**src/rtl/mem_wb_stage.sv**
```systemverilog
// Memory/write-back pipeline stage: retires ALU ops in one cycle, runs data-cache
// loads/stores with a bounded wait, and drives the register-file write port.
module mem_wb_stage #(
  parameter int DATA_W  = 32,
  parameter int ADDR_W  = 5,
  parameter int VADDR_W = 32,
  parameter int TIMEOUT = 64
) (
  input  logic               clk,
  input  logic               reset,
  input  logic               wrt_en,
  input  logic [DATA_W-1:0]  alu_result,
  input  logic [DATA_W-1:0]  store_data,
  input  logic [ADDR_W-1:0]  regD_in,
  input  logic               WB_EN_in,
  input  logic               MEM_R_EN_in,
  input  logic               MEM_W_EN_in,
  input  logic               MEM_TO_REG_in,
  output logic               dc_req,
  output logic               dc_we,
  output logic [VADDR_W-1:0] dc_addr,
  output logic [DATA_W-1:0]  dc_wdata,
  input  logic [DATA_W-1:0]  dc_rdata,
  input  logic               dc_ready,
  output logic               block_pipe_data_cache,
  output logic [ADDR_W-1:0]  addrD,
  output logic [DATA_W-1:0]  data_d,
  output logic               is_write,
  output logic               dc_timeout
);

  localparam int CNT_W = $clog2(TIMEOUT) + 1;
  localparam logic [CNT_W-1:0] CNT_LIMIT = CNT_W'(TIMEOUT - 1);

  localparam logic [0:0] S_IDLE   = 1'b0;
  localparam logic [0:0] S_ACCESS = 1'b1;

  logic [0:0]         state_q,      state_d;
  logic [CNT_W-1:0]   cnt_q,        cnt_d;
  logic               dc_req_q,     dc_req_d;
  logic               dc_we_q,      dc_we_d;
  logic [VADDR_W-1:0] dc_addr_q,    dc_addr_d;
  logic [DATA_W-1:0]  dc_wdata_q,   dc_wdata_d;
  logic [ADDR_W-1:0]  addrd_q,      addrd_d;
  logic [DATA_W-1:0]  data_d_q,     data_d_d;
  logic               is_write_q,   is_write_d;
  logic               dc_timeout_q, dc_timeout_d;
  logic [ADDR_W-1:0]  cap_dest_q,   cap_dest_d;
  logic               cap_wb_q,     cap_wb_d;
  logic               cap_load_q,   cap_load_d;
  logic               mem_op_s;

  assign mem_op_s = MEM_R_EN_in | MEM_W_EN_in;

  // Next-state and output computation for the IDLE/ACCESS machine
  always_comb begin
    state_d      = state_q;
    cnt_d        = cnt_q;
    dc_req_d     = dc_req_q;
    dc_we_d      = dc_we_q;
    dc_addr_d    = dc_addr_q;
    dc_wdata_d   = dc_wdata_q;
    addrd_d      = addrd_q;
    data_d_d     = data_d_q;
    is_write_d   = 1'b0;
    dc_timeout_d = dc_timeout_q;
    cap_dest_d   = cap_dest_q;
    cap_wb_d     = cap_wb_q;
    cap_load_d   = cap_load_q;

    case (state_q)
      S_IDLE: begin
        if (wrt_en) begin
          if (mem_op_s) begin
            // Both enables set is resolved as a load
            cap_dest_d = regD_in;
            cap_wb_d   = WB_EN_in & MEM_TO_REG_in;
            cap_load_d = MEM_R_EN_in;
            dc_req_d   = 1'b1;
            dc_we_d    = MEM_W_EN_in & ~MEM_R_EN_in;
            dc_addr_d  = VADDR_W'(alu_result);
            dc_wdata_d = store_data;
            cnt_d      = '0;
            state_d    = S_ACCESS;
          end else begin
            addrd_d    = regD_in;
            data_d_d   = alu_result;
            is_write_d = WB_EN_in;
          end
        end else begin
          is_write_d = 1'b0;
        end
      end
      S_ACCESS: begin
        if (dc_ready) begin
          dc_req_d = 1'b0;
          state_d  = S_IDLE;
          if (cap_load_q) begin
            addrd_d    = cap_dest_q;
            data_d_d   = dc_rdata;
            is_write_d = cap_wb_q;
          end else begin
            is_write_d = 1'b0;
          end
        end else if (cnt_q >= CNT_LIMIT) begin
          // Ready at the limit takes the branch above, so only true silence aborts
          dc_req_d     = 1'b0;
          dc_timeout_d = 1'b1;
          state_d      = S_IDLE;
        end else begin
          cnt_d = cnt_q + CNT_W'(1);
        end
      end
      default: begin
        dc_req_d = 1'b0;
        state_d  = S_IDLE;
      end
    endcase
  end

  // State and output registers with synchronous reset
  always_ff @(posedge clk) begin
    if (reset) begin
      state_q      <= S_IDLE;
      cnt_q        <= '0;
      dc_req_q     <= 1'b0;
      dc_we_q      <= 1'b0;
      dc_addr_q    <= '0;
      dc_wdata_q   <= '0;
      addrd_q      <= '0;
      data_d_q     <= '0;
      is_write_q   <= 1'b0;
      dc_timeout_q <= 1'b0;
      cap_dest_q   <= '0;
      cap_wb_q     <= 1'b0;
      cap_load_q   <= 1'b0;
    end else begin
      state_q      <= state_d;
      cnt_q        <= cnt_d;
      dc_req_q     <= dc_req_d;
      dc_we_q      <= dc_we_d;
      dc_addr_q    <= dc_addr_d;
      dc_wdata_q   <= dc_wdata_d;
      addrd_q      <= addrd_d;
      data_d_q     <= data_d_d;
      is_write_q   <= is_write_d;
      dc_timeout_q <= dc_timeout_d;
      cap_dest_q   <= cap_dest_d;
      cap_wb_q     <= cap_wb_d;
      cap_load_q   <= cap_load_d;
    end
  end

  assign block_pipe_data_cache = (state_q == S_ACCESS);
  assign dc_req     = dc_req_q;
  assign dc_we      = dc_we_q;
  assign dc_addr    = dc_addr_q;
  assign dc_wdata   = dc_wdata_q;
  assign addrD      = addrd_q;
  assign data_d     = data_d_q;
  assign is_write   = is_write_q;
  assign dc_timeout = dc_timeout_q;

endmodule
```
**config.mk**
```make
export PLATFORM = asap7
export DESIGN_NAME = mem_wb_stage
export DESIGN_NICKNAME = d
export VERILOG_FILES = /design/src/rtl/mem_wb_stage.sv
export SDC_FILE = /design/constraint.sdc
export NUM_CORES = 1
export LEC_CHECK = 0
export BUFFER_PORTS_ARGS = -buffer_cell BUFx4_ASAP7_75t_R
export CORE_ASPECT_RATIO = 1.4
export CORE_MARGIN = 1.5
export CORE_UTILIZATION = 45
export CORNER = BC
export CTS_CLUSTER_DIAMETER = 15
export DETAILED_ROUTE_END_ITERATION = 7
export PLACE_DENSITY = 0.73
export SETUP_SLACK_MARGIN = 50.0
export SLEW_MARGIN = 25
export SYNTH_ARGS = -nofsm -noshare
export SYNTH_HDL_FRONTEND = slang
export SYNTH_SLANG_ARGS = --single-unit
```
**constraint.sdc**
```tcl
# times in ps, capacitances in fF
create_clock -name clk -period 245 [get_ports clk]
set_clock_uncertainty 5 [all_clocks]
set_input_delay 0 -clock clk [delete_from_list [all_inputs] [get_ports clk]]
set_output_delay 0 -clock clk [all_outputs]
set_load 1 [all_outputs]
```
**Word-level counts from Yosys, hierarchy flattened**

Cells that the tools add are included.

- Add/sub/neg operators: 1
- $lt $le $gt $ge: 1
- Eq/ne operators: 8
- Mux-type cells: 30
- Bitwise logic cells: 6
- Reduce and logical (&&, ||, !) cells: 5

Operators by type and width:

| cell | number |
|---|---|
| 32-bit two-way mux | 4 |
| 32-bit case mux with 2 select lines | 1 |
| 7-bit two-way mux | 4 |
| 5-bit two-way mux | 4 |
| 7-bit case mux with 2 select lines | 1 |
| 1-bit two-way mux | 12 |
| 2-bit inequality test (second input constant) | 6 |
| 5-bit case mux with 2 select lines | 1 |
| 3-bit AND reduction | 3 |
| 4-bit AND reduction | 2 |
| 7-bit by 1-bit adder with 7-bit output (second input constant) | 1 |
| 7-bit by 6-bit >= comparator with 1-bit output (second input constant) | 1 |
| 1-bit case mux with 2 select lines | 3 |
| 3-bit by 2-bit inequality test with 1-bit output (second input constant) | 1 |
| 1-bit inverter | 3 |
| 1-bit AND | 2 |
| 2-bit by 1-bit inequality test with 1-bit output (second input constant) | 1 |
| 1-bit OR | 1 |

- Flip-flop bits (word level): 120
- Output and inout port bits: 106
- Word-level logic and storage cells: 64

**Depth between registers and ports, before layout**

Gate-level depths: netlist of the first run.

- Word-level depth: 4
- Gate-level depth with buffers: 7

**Worst setup path after synthesis of the first run**

OpenSTA, ideal clock, no wires.

- Path type: register to register
- From: register cnt_q[0]
- To: register cnt_q[3]
- Setup time: 15.1 ps
- Arrival: 163.0 ps
- Slack: 61.9 ps
- Stages on the path, launching flop included: 6
- Path buffers: 1
- Path through: DFFHQNx1 OR4x2 OA211x2 BUFx6f NOR3x1 OA31x2

- Longest elaborated chain between the ends: 4
- Elaborated cells on any way between the ends: 7
- Those cells by class: 1 x add/sub; 1 x order compare; 1 x eq/ne; 3 x mux; 1 x reduce/logical

RTL lines:

| element | line | text |
|---|---|---|
| start, declared | 39 | `logic [CNT_W-1:0] cnt_q, cnt_d;` |
| start signal, assigned | 139 | `cnt_q <= cnt_d;` |
| 7-bit by 1-bit adder with 7-bit output | 111 | `cnt_d = cnt_q + CNT_W'(1);` |
| 7-bit two-way mux | 105 | `end else if (cnt_q >= CNT_LIMIT) begin` |
| 7-bit two-way mux | 95 | `if (dc_ready) begin` |
| 7-bit case mux with 2 select lines | 71 | `case (state_q)` |

Several ways; a longest one is shown, not always the timed one. The select of a mux whose other input is x is not followed.
A chain may end at the register's enable or synchronous reset.

**Worst setup path after layout of the first run**

- From: register state_q (netlist: block_pipe_data_cache)
- To: register dc_wdata_q[29] (netlist: dc_wdata[29])

- Longest elaborated chain between the ends: 2

RTL lines:

| element | line | text |
|---|---|---|
| start, declared | 38 | `logic [0:0] state_q, state_d;` |
| start signal, assigned | 138 | `state_q <= state_d;` |
| 1-bit inverter | - |  |
| 3-bit AND reduction (no source line) | - |  |
| end signal, assigned | 143 | `dc_wdata_q <= dc_wdata_d;` |
| end, declared | 43 | `logic [DATA_W-1:0] dc_wdata_q, dc_wdata_d;` |

Every way passes these cells.

==> results by stage, run 1 <==
Status:
- The run finished with clean final reports.

Die:
- After floorplanning, the core was divided into 58 placement rows.
- The width of the die is 14.3 µm.
- The overall die height is 18.8 µm.
- The initial standard-cell utilization of the core is 0.455.
- In this run the count of I/O pins placed on the die edge is 215.
- The total area inside the core boundary comes to 176 µm².
- The full die area is 268 µm².

Cells and area:
- The finished cells cover 136 µm².
- The count of fill cells added during filler insertion is 637.
- The post-layout net count is 1310.
- The final standard cell count with taps included and fillers excluded is 1329.
- The number of antenna diodes in the final layout is 0.
- The area occupied by registers is 35.0 µm².
- The area of the multi-input gates is 34.1 µm².
- The fraction of final layout cells sized beyond drive strength 1 is 0.660.
- The area growth from synthesis to layout is 69.6%.

Synthesis:
- The share of flip-flops with an asynchronous set or reset after synthesis is 0.
- Ranked by total cell area, the synthesized netlist is headed by DFFHQNx1 (44%), OA211x2 (16%), NAND2x1 (8.3%), INVx1 (8.0%), AOI211x1 (7.2%).
- After synthesis, the largest family of logic cells by area is compound AO/OA/AOI/OAI gates.
- The share of the synthesized area in compound gates (AO/OA/AOI/OAI) is 0.266.
- The most instantiated flip-flop cell in the synthesis netlist is DFFHQNx1.
- Of the total synthesized cell area, the portion taken by full adders, half adders and majority gates is 0.
- The count of state elements after synthesis is 120.
- INVx1 is the most common cell in the netlist.
- The netlist uses 28 different library cells.
- The mean post-synth cell area is 0.128 µm².
- The largest total area in the synthesized netlist belongs to DFFHQNx1.
- The fraction of the yosys area taken by sequential cells is 0.437.
- The area of the mapped netlist is 80.1 µm².
- Of the total synthesized cell area, the portion taken by AND, OR, NAND and NOR gates is 0.160.
- The count of synthesis-stage warnings from yosys is 1.
- Of the total synthesized cell area, the portion taken by XOR and XNOR cells is 0.
- Counting every net in the synthesized netlist gives 733.
- In the synthesized netlist, the number of instances is 624.
- The commonest cells after synthesis are INVx1 (147), DFFHQNx1 (120), OA211x2 (108).
- The fraction of post-synthesis cell area in the top cell type by area is 0.437.

STA:
- The hold violation count in the final report is 0.
- Setup repair after global routing could not meet its margin everywhere.
- The minimum clock period is 197 ps.
- Setup slack closes at 48.2 ps.
- Hold is met by 2.12 ps.
- The final period utilization is 0.803.
- The total count of max-transition violations in the final report is 0.
- Setup violations remaining at the end of the flow were counted as 0.
- The highest achievable clock rate is 5080 MHz.
- In this run the tightest slew margin relative to its limit is 0.610.
- The actual slew at the worst max-slew pin is 125 ps.
- The summed negative setup slack over all endpoints is 0 ps.

Detailed routing:
- The post-detailed-route count of antenna-violating nets is 0.
- Using the TritonRoute via totals, the vias-per-cell ratio works out to 6.06.
- The first TritonRoute pass finished after 4 iterations.
- The routed design uses 1.37 mm of M3 wire.
- For this block, the initial DRC count from the detailed router was 159.
- The total length of routed wires is 2.59 mm.
- The count of vias placed by the detailed router is 8052.
- The sum of routed wire segments on M2 is 835 µm.
- After detailed routing, the number of remaining DRC violations is 0.
- The M4 wirelength from detailed routing is 255 µm.
- The average detailed-routed wire length per instance is 1.95 µm.

Setup path:
- The flop-to-flop setup slack is 48 ps.
- The slowest stage of the critical path is the DFFHQNx2 cell.
- The critical path crosses 4 cells after its start point.
- The delay of the slowest cell on the worst path is 48 ps.
- The nature of the critical path endpoint is a flop.
- The worst path required time is 297 ps.
- Traced cell by cell, the critical path runs through OA211x2, BUFx6f, OR2x2, OA211x2.
- The cell family contributing the most delay on the critical path is compound AO/OA/AOI/OAI gates.
- The number of cells on the worst reg-to-reg path is 4.
- The start of the worst register-to-register path is block_pipe_data_cache.
- The largest driver fanout on the critical path is 57.
- Following the worst setup path forward leads to its endpoint at dc_wdata[29].
- The critical path launch point is block_pipe_data_cache.
- The sort of element at the start of the critical path is a flop.
- The type of the worst setup path is reg2reg.
- Data on the critical path arrives at its endpoint at 248 ps.
- In this design, the critical path's most frequently occurring cell is OA211x2.
- The count of buffer and inverter cells on the critical path is 1.
- The worst reg2reg path endpoint is dc_wdata[29].

Job:
- The max capacitance violation total is 0.

Clocking:
- The clock passes through at most 2 buffers.
- The clock transition time at the flip-flop clock pins of the worst setup and hold paths is 10 ps.
- The level count of the clock H-tree is 4.
- The clock drives 120 sinks.
- The CTS buffer count is 17.
- TritonCTS built the clock tree.
- CTS placed an instance of BUFx4 at the clock tree root.
- At the later pin of the worst-skew pair, clock insertion delay measures 61 ps.

Power:
- The worst IR drop on VDD is 10600 µV.
- The analysis attributes to cell leakage a power of 88.3 nW.
- The total power density per cell area is 17000 nW/µm².

Placed design:
- Input and output buffers added on the ports amount to 214.
- Timing analysis after detailed placement gives a worst setup slack of 40.1 ps.
- Once placement completed, the tool counted placed cells totaling 923.
- Summing all placed instances gives a cell area of 102 µm².
- The routability congestion estimate is 0.551.
- The placed wire-length estimate is 1.47 mm.

GRT:
- The number of global-route vias before repair is 7145.
- The first global-routing pass estimated 3.44 mm of wire.
- The combined global-route utilization of all metal layers is 0.0986.
- The pin count of the biggest net entering global routing is 58.
- The global-route congestion overflow total is 0.

Worst hold path:
- The type of the most critical hold path is in2reg.
-- registers in the layout, indices dropped and copies added (netlist names), 5 cells and up --
register	count
dc_addr	32
addrD	5
cnt_q	7
cap_dest_q	5
data_d	32
dc_wdata	32
-- stage by stage --
stage,total power [mW],util
6_report,2.30,0.773
5_1_grt,2.35,0.773
4_1_cts,2.23,0.695
3_5_place_dp,1.25,0.582
3_3_place_gp,1.25,0.582
2_1_floorplan,1.09,-
-- report_power, final --
part           leakage, nW  internal, mW  total, mW  switching (mW)
Sequential            19.5         0.812      0.836          0.0236
Clock                 5.25         0.612      0.924           0.312
Combinational         63.5         0.337      0.543           0.206
Total                 88.3          1.76       2.30           0.542
-- timing repair --
| item | 4_1_cts | 5_1_grt |
|---|---|---|
| setup endpoints to repair | 57 | 65 |
| endpoints found under the hold margin | 118 | 104 |
| resized for setup | 4 | 5 |
| hold buffers | 193 | 171 |
| setup buffers | 1 | 10 |
| pin swaps | 0 | 3 |
-- kinds of logic after synthesis --
family          Yosys count
compound gates          168
buf+inv                 193
flops                   120
simple gates            143
-- worst reg2reg max path, stage by stage, from the launching register on --
cell and delay [ps]:
DFFHQNx2 48, OA211x2 35, BUFx6f 22, OR2x2 57, OA211x2 26
-- worst min-delay path by stage --
stage / slack [ps] / cells past startpoint / end / from
detailed placement: 17 / 3 / dc_we / reset
global route: 0.7 / 6 / data_d[31] / dc_ready
CTS: -29 / 4 / data_d[21] / alu_result[21]
finish: 2 / 6 / data_d[31] / dc_ready
global placement: 18 / 3 / dc_we / reset
floorplan: -1 / 2 / dc_we / reset
-- placed cells by master, fill, tap and decap left out, types with 16 or more instances in the layout --
cell type	n
BUFx10	17
INVx1	146
OA211x2	108
AOI211x1	33
DFFHQNx1	119
BUFx4	215
NAND2x1	76
OR2x2	33
BUFx2	366
BUFx3	16
-- routing by layer --
layer / track usage / part of all wire / vias to the layer above
M3: 0.206 / 0.53 / 542
M6: 0 / 0 / 0
M5: 0.0408 / 0.051 / 0
M4: 0.0427 / 0.098 / 131
M2: 0.192 / 0.32 / 4200
M7: 0 / 0 / -
M1: - / - / 3179
-- layout make-up --
| cell class | count | share of cell area |
|---|---|---|
| Clock buffer | 28 | 0.0400 |
| Sequential cell | 120 | 0.258 |
| Clock inverter | 3 | 0.00161 |
| Inverter | 147 | 0.0474 |
| Tap cell | 116 | 0.0249 |
| Multi-Input combinational cell | 311 | 0.251 |
| Timing Repair Buffer | 604 | 0.377 |
Power figures use the tool's default switching activity.
==> run 2, diff against run 1 <==
==> constraint.sdc (replaced) <==
# times in ps, capacitances in fF
create_clock -name clk -period 190 [get_ports clk]
set_clock_uncertainty 5 [all_clocks]
set_input_delay 0 -clock clk [delete_from_list [all_inputs] [get_ports clk]]
set_output_delay 0 -clock clk [all_outputs]
set_load 1 [all_outputs]
==> run 2 against run 1 <==
  * The flow now finishes with violations (setup timing)
  * Die area unchanged
  * Largest cell class unchanged
  * Clock power rose by 52%
  * Fmax fell by 0.18%
  * Worst hold slack worse by 0.33 ps
  * Wire length is 22% higher
  * Sequential power increased by 29%
  * First-iteration DRC count down 8.2%
  * Critical path type unchanged
  * Cell count increased by 4.4%
  * Non-clock buffer count grew 58
  * Via count is 8.8% higher
  * Count of clock-buffer cells in the layout shrank 4
  * Critical path depth grew 2
==> results by stage, run 2 (synthesized netlist as in run 1, its figures left out) <==
STA:
- Setup violations remaining at the end of the flow were counted as 35.
- The summed negative setup slack over all endpoints is -84.0 ps.
- The actual slew at the worst max-slew pin is 89.1 ps.
- The hold violation count in the final report is 0.
- The total count of max-transition violations in the final report is 0.
- Setup repair after global routing could not meet its margin everywhere.
- Dividing the final minimum period by the clock period gives 1.04.
- The setup slack after layout is -7.15 ps.
- The minimum clock period is 197 ps.
- Static timing analysis puts the maximum clock frequency at 5070 MHz.
- The headroom to the max-slew limit is 0.722.

Cells and area:
- The fraction of final layout cells sized beyond drive strength 1 is 0.704.
- The area growth from synthesis to layout is 85.4%.
- The repair_antennas step left the layout with diodes totalling 0.
- The layout has 556 filler cells.
- In the layout the commonest cells are BUFx2 (369), BUFx4 (213), INVx1 (145), DFFHQNx1 (119), OA211x2 (108).
- The library cell used most frequently in the layout, excluding fill and tap cells, is BUFx2.
- The multi-input combinational cells in the finished layout cover a total of 36.2 µm².
- In the final design database the tool counted 1368 nets.
- The area occupied by registers is 35.0 µm².

GRT:
- The total overflow left after global routing is 0.
- The combined global-route utilization of all metal layers is 0.114.
- The number of global-route vias before repair is 7601.
- Entering global routing, the biggest net connects 71 pins.
- The global-route wire length before repair is 3.89 mm.

Clocking:
- The tree built by TritonCTS fans out to 120 sinks.
- The maximum buffer depth of the clock tree is 2.
- In this run, CTS created clock tree buffers numbering 17.
- Clock latency on the worst-skew pair, taken at its later pin, is 64 ps.
- The level count of the clock H-tree is 4.
- Clock-pin slew was measured on the worst setup and hold paths at 13 ps.
- TritonCTS built the clock tree.
- The buffer type at the clock tree root is BUFx4.

Power:
- Summed over all cells, the static leakage comes to 101 nW.
- The total internal power is 2.51 mW.
- The portion of total power attributed to sequential cells is 0.325.
- In this run the power spent charging and discharging nets is 812 µW.
- Power spread over the standard cell area amounts to 22400 nW/µm².
- Of the total power, the share spent switching nets is 0.244.
- The worst IR drop on VDD is 16600 µV.
- The share of total power dissipated in combinational logic is 0.253.
- The share of total power dissipated in the clock network is 0.422.

Worst hold path:
- The worst hold path belongs to the class in2reg.
- The start point of the worst hold path is alu_result[10].
- The capture endpoint of the worst hold path is data_d[10].
- Counting instances, the worst hold path has a depth of 6.

Setup path:
- The start of the worst register-to-register path is block_pipe_data_cache.
- Of all nets on the critical path, the largest fanout is 19.
- For the worst setup path, the data required time is 232 ps.
- The number of cells on the worst reg-to-reg path is 6.
- The nature of the critical path endpoint is a flop.
- The sort of element at the start of the critical path is a flop.
- Data on the critical path arrives at its endpoint at 239 ps.
- The flop-to-flop setup slack is -7 ps.
- The critical path in this run is classified as reg2reg.
- The worst register-to-register path ends at data_d[5].

Detailed routing:
- The count of vias placed by the detailed router is 8763.
- Summed over all nets, wire length on M4 after detailed routing comes to 337 µm.
- The total length of routed wires is 3.16 mm.
- After detailed routing, the number of remaining DRC violations is 0.
- The mean number of vias per cell is 6.31.
- The post-detailed-route count of antenna-violating nets is 0.
- The first routing iteration left 146 violations.
- The first-pass iteration count of the detailed router is 4.
- The sum of routed wire segments on M2 is 913 µm.
- After detailed routing, the average wire length per cell comes to 2.28 µm.
- The detailed-routed wire length on M3 is 1.74 mm.

Die:
- Row generation in the floorplan step produced 58 rows.
- The full die area is 268 µm².
- The initial utilization of the core area, before any placement, comes to 0.455.
- Measured along the y axis, the die boundary spans 18.8 µm.
- In this run the standard cell core region covers 176 µm².
- The number of primary I/O pins is 215.
- The width of the die is 14.3 µm.

Placed design:
- Routability-driven placement finished with a final weighted congestion of 0.572.
- The count of buffers from port buffering is 214.
- The pre-CTS setup slack is 10.1 ps.
- After legalization and detailed placement, the total HPWL measured 1.57 mm.

Status:
- The flow ran to the end, but the final reports show violations.
- The final reports fail on setup timing.

Job:
- Across the run, the number of max-cap violations was 0.
run 2: power by group through the flow:
stage,Clock (mW),Combinational [mW],Sequential (mW)
2_1_floorplan,0,0.328,1.10
6_report,1.40,0.840,1.08
5_1_grt,1.43,0.864,1.08
3_3_place_gp,0,0.543,1.10
3_5_place_dp,0,0.548,1.10
4_1_cts,1.40,0.715,1.08
run 2: area by class of cell:
class                   count  share of cell area
multi-input cells         311               0.244
clock inverters             8             0.00481
well taps                 116              0.0228
repair buffers            662               0.409
inverters                 147              0.0439
flip-flops and latches    120               0.236
clock buffers              24              0.0405
run 2: critical path: stages (launching register included):
cell and delay, ps:
DFFHQNx1 44, BUFx3 19, NOR2x2 7, AO32x2 32
BUFx6f 17, OA211x2 34, AOI211x1 13
run 2: repair_timing:
item / in CTS / in global routing
endpoints found under the hold margin: 119 / 91
pin swaps: 20 / 11
gates resized for setup: 54 / 13
setup endpoints to repair: 118 / 125
hold buffers: 203 / 165
setup buffers: 19 / 13
cloned: 15 / 4
run 2: worst max path at each step:
stage                          start          to  slack (ps)  cells past startpoint
3_5_place_dp   block_pipe_data_cache   data_d[7]          10                      6
6_report       block_pipe_data_cache   data_d[5]          -7                      6
5_1_grt        block_pipe_data_cache  data_d[23]          -9                      7
2_1_floorplan               cnt_q[0]    cnt_q[3]           9                      5
4_1_cts        block_pipe_data_cache  data_d[13]        -0.2                      6
3_3_place_gp   block_pipe_data_cache  data_d[14]          11                      6
run 2: metrics by stage:
step | instances | hold WS (ps) | power [mW] | utilization | cell area, µm²
after floorplan | 624 | -1.40 | 1.43 | - | 82.6
after global placement | 937 | 22.8 | 1.65 | 0.604 | 106
after detailed placement | 937 | 22.9 | 1.65 | 0.604 | 106
after CTS | 1206 | -32.0 | 3.19 | 0.762 | 134
after global routing | 1388 | -0.153 | 3.38 | 0.844 | 149
final | 1388 | 1.79 | 3.32 | 0.844 | 149
run 2: metal layers:
layer	GRT usage	part of all wire	vias up
M3	0.255	0.55	713
M7	0	0	-
M1	-	-	3295
M4	0.0514	0.11	163
M5	0.0439	0.053	2
M6	0	0	0
M2	0.205	0.29	4590
==> run 3, diff against run 2 <==
--- a/config.mk
+++ b/config.mk
@@ -6,10 +6,11 @@
 export NUM_CORES = 1
 export LEC_CHECK = 0
 export BUFFER_PORTS_ARGS = -buffer_cell BUFx4_ASAP7_75t_R
-export CORE_ASPECT_RATIO = 1.4
+export CORE_ASPECT_RATIO = 1.5
 export CORE_MARGIN = 1.5
 export CORE_UTILIZATION = 45
 export CORNER = BC
+export CTS_BUF_LIST = BUFx8_ASAP7_75t_R
 export CTS_CLUSTER_DIAMETER = 15
 export DETAILED_ROUTE_END_ITERATION = 7
 export PLACE_DENSITY = 0.73
==> run 3 against run 2 <==
  * The flow finishes with violations (hold timing)
  * Count of clock-buffer cells in the layout is 7 lower
  * Cell count decreased by 10%
  * Die area grew 0.20%
  * Worst hold slack got worse by 3.8 ps
  * Power fell by 18%
  * Critical path depth unchanged
  * Sequential power hardly changed
  * Wire length is 21% lower
  * Via count fell by 12%
  * Combinational power down 13%
  * Largest power group is now sequential cells
==> results by stage, run 3 (synthesized netlist as in run 1, its figures left out) <==
Cells and area:
- The fraction of final layout cells sized beyond drive strength 1 is 0.664.
- From synthesis to final layout, the design area changed by 67.1%.
- The antenna diode count is 0.
- The post-layout net count is 1222.
- The top cell types in the final layout, fill and taps aside, are BUFx2 (245), BUFx4 (217), INVx1 (146), DFFHQNx1 (119), OA211x2 (108).
- The most common library cell in the layout ignoring fill and taps is BUFx2.

GRT:
- The fraction of M2 tracks used by global routing is 0.193.
- The M3 demand-to-capacity share in global routing is 0.230.
- In the global route stage, M4 resource usage came out at 0.0536.
- The pin count of the biggest net entering global routing is 48.
- The global-route wire length before repair is 3.68 mm.
- The global-route congestion overflow total is 0.
- The global routing's busiest layer is M3.
- In the global route stage, overall resource usage came out at 0.106.
- The number of global-route vias before repair is 7461.

Detailed routing:
- The average detailed-routed wire length per instance is 2.01 µm.
- The routed design has 2.50 mm of wire.
- The starting DRC count in detailed routing is 108.
- For this run, the detailed router's first-pass iteration total came to 4.
- Summing over every cut layer, the via total after detailed routing is 7677.
- The post-detailed-route count of antenna-violating nets is 0.
- After detailed routing, the number of vias per cell comes to 6.16.
- The detailed-routed wire length on M3 is 1.31 mm.
- After detailed routing, the number of remaining DRC violations is 0.
- The detailed router put a total of 800 µm of wire on M2.
- Summed over all nets, wire length on M4 after detailed routing comes to 260 µm.

STA:
- In the final timing run, aggregate negative setup slack is 0 ps.
- The actual slew at the worst max-slew pin is 140 ps.
- The number of endpoints failing setup at the final stage is 0.
- Of the available clock period, the critical path in the final layout requires 0.968.
- The total count of max-transition violations in the final report is 0.
- Hold timing on the final database bottoms out at a slack of -2.02 ps.
- In this run the tightest slew margin relative to its limit is 0.562.
- The minimum clock period is 184 ps.
- Setup repair after global routing could not meet its margin everywhere.
- The hold violation count in the final report was 1.
- The highest achievable clock rate is 5440 MHz.

Setup path:
- Together, buffers and inverters on the worst path number 2.
- The cell family contributing the most delay on the critical path is compound AO/OA/AOI/OAI gates.
- The number of cells on the worst reg-to-reg path is 6.
- The critical path goes through BUFx3, NOR2x1, AO32x1, BUFx6f, OA211x2, AOI211x1.
- The worst reg2reg path endpoint is data_d[7].
- The arrival time at the worst endpoint is 212 ps.
- STA classifies the critical path startpoint as a flop.
- The delay of the slowest cell on the worst path is 40 ps.
- The flop-to-flop setup slack is 6 ps.
- The type of the worst setup path is reg2reg.
- The cell type of the slowest stage on the worst timing path is DFFHQNx1.
- The start of the worst register-to-register path is block_pipe_data_cache.
- The nature of the critical path endpoint is a flop.
- The worst path required time is 218 ps.
- In this run the worst path has a maximum fanout of 19.

Power:
- The share of total power dissipated in sequential elements is 0.394.
- Of the total power, the share spent switching nets is 0.285.
- The logic gate share of total power is 0.267.
- Power comes to 2.73 mW.
- In this run the power density over the cells is 20400 nW/µm².
- The standby leakage power is 88.7 nW.
- The worst-case IR drop observed on VDD is 11000 µV.
- The reported net switching power is 777 µW.
- The total internal power is 1.95 mW.
- The share of total power dissipated in the clock network is 0.339.

Clocking:
- Counting the buffers created by CTS gives 17.
- For this design, the sink count on the clock tree is 120.
- The clock latency on the worst-skew pair is 47 ps.
- The buffer type at the clock tree root is BUFx8.
- After clock tree synthesis, the clock-pin slew on the worst setup and hold paths is 13 ps.
- TritonCTS built the clock tree.
- The H-tree generated during clock tree synthesis spans 4 levels.
- The maximum buffer depth of the clock tree is 2.

Die:
- The width of the die is 13.9 µm.
- The die covers 269 µm².
- The number of primary I/O pins is 215.
- The initial utilization of the core area, before any placement, comes to 0.456.
- The overall die height is 19.3 µm.
- After floorplanning, the core was sized to cover 176 µm².
- The floorplan has 60 rows.

Status:
- The flow ran to the end, but the final reports show violations.
- The final reports fail on hold timing.

Placed design:
- At the end of routability-driven placement, the weighted congestion stood at 0.558.
- Summed over all nets, the half-perimeter wirelength after detailed placement is 1.59 mm.
- The count of buffers from port buffering is 214.

Worst hold path:
- In this run the most critical hold path is launched from reset.
- The cell depth of the worst hold path is 4.
- The path with the worst hold slack has its endpoint at cnt_q[4].
- The type of the most critical hold path is in2reg.

Job:
- The max capacitance violation total is 0.
[run 3: changes by cell type in the layout (fill, tap and decap cells not counted), sizes merged]
cell     delta
INV         +5
CKINVDC     +2
BUF       -153
[run 3: power by group through the flow]
stage	registers (mW)	clock network (mW)	logic, mW
floorplan	1.10	0	0.328
global placement	1.10	0	0.542
detailed placement	1.10	0	0.548
CTS	1.07	0.928	0.691
global route	1.08	0.961	0.751
finish	1.08	0.925	0.727
[run 3: per-stage QoR]
stage                      util  cell area [µm²]  cells  hold slack (ps)  worst slack [ps]
after detailed placement  0.605              106    944             22.9              11.1
after floorplan               -             82.6    624            -1.40              9.24
after CTS                 0.740              130   1201            -12.9              10.2
after global routing      0.761              134   1246            0.369              4.51
after global placement    0.605              106    944             22.8              14.1
final                     0.761              134   1246            -2.02              6.11
[run 3: routing by layer]
| layer | share of wire | vias to the layer above |
|---|---|---|
| M3 | 0.52 | 522 |
| M5 | 0.051 | 0 |
| M4 | 0.10 | 132 |
| M6 | 0 | 0 |
| M1 | - | 3004 |
| M7 | 0 | - |
| M2 | 0.32 | 4019 |
[run 3: tightest hold or removal path: stages]
cell and delay [ps]:
BUFx2 10, BUFx4 17, BUFx6f 16, AOI21x1 11
[run 3: worst max-delay path by stage]
stage,from,to,depth (start not counted)
2_1_floorplan,cnt_q[0],cnt_q[3],5
3_3_place_gp,block_pipe_data_cache,data_d[13],6
3_5_place_dp,block_pipe_data_cache,data_d[5],6
4_1_cts,block_pipe_data_cache,data_d[0],6
5_1_grt,block_pipe_data_cache,data_d[7],6
6_report,block_pipe_data_cache,data_d[7],6
[run 3: repair_timing]
action | CTS | global route
resized for setup | 38 | 10
setup buffers | 15 | 1
endpoints found under the hold margin | 114 | 48
pin swaps | 8 | 3
endpoints found under the setup margin | 116 | 120
gates cloned | 9 | 1
hold buffers | 201 | 43
[run 3: layout make-up]
type                            count  area (µm²)
Multi-Input combinational cell    311        36.1
Fill cell                         687        42.0
Tap cell                          120        3.50
Timing Repair Buffer              516        47.9
Clock inverter                     15        1.88
Inverter                          147        6.50
Sequential cell                   120        35.0
Clock buffer                       17        2.97
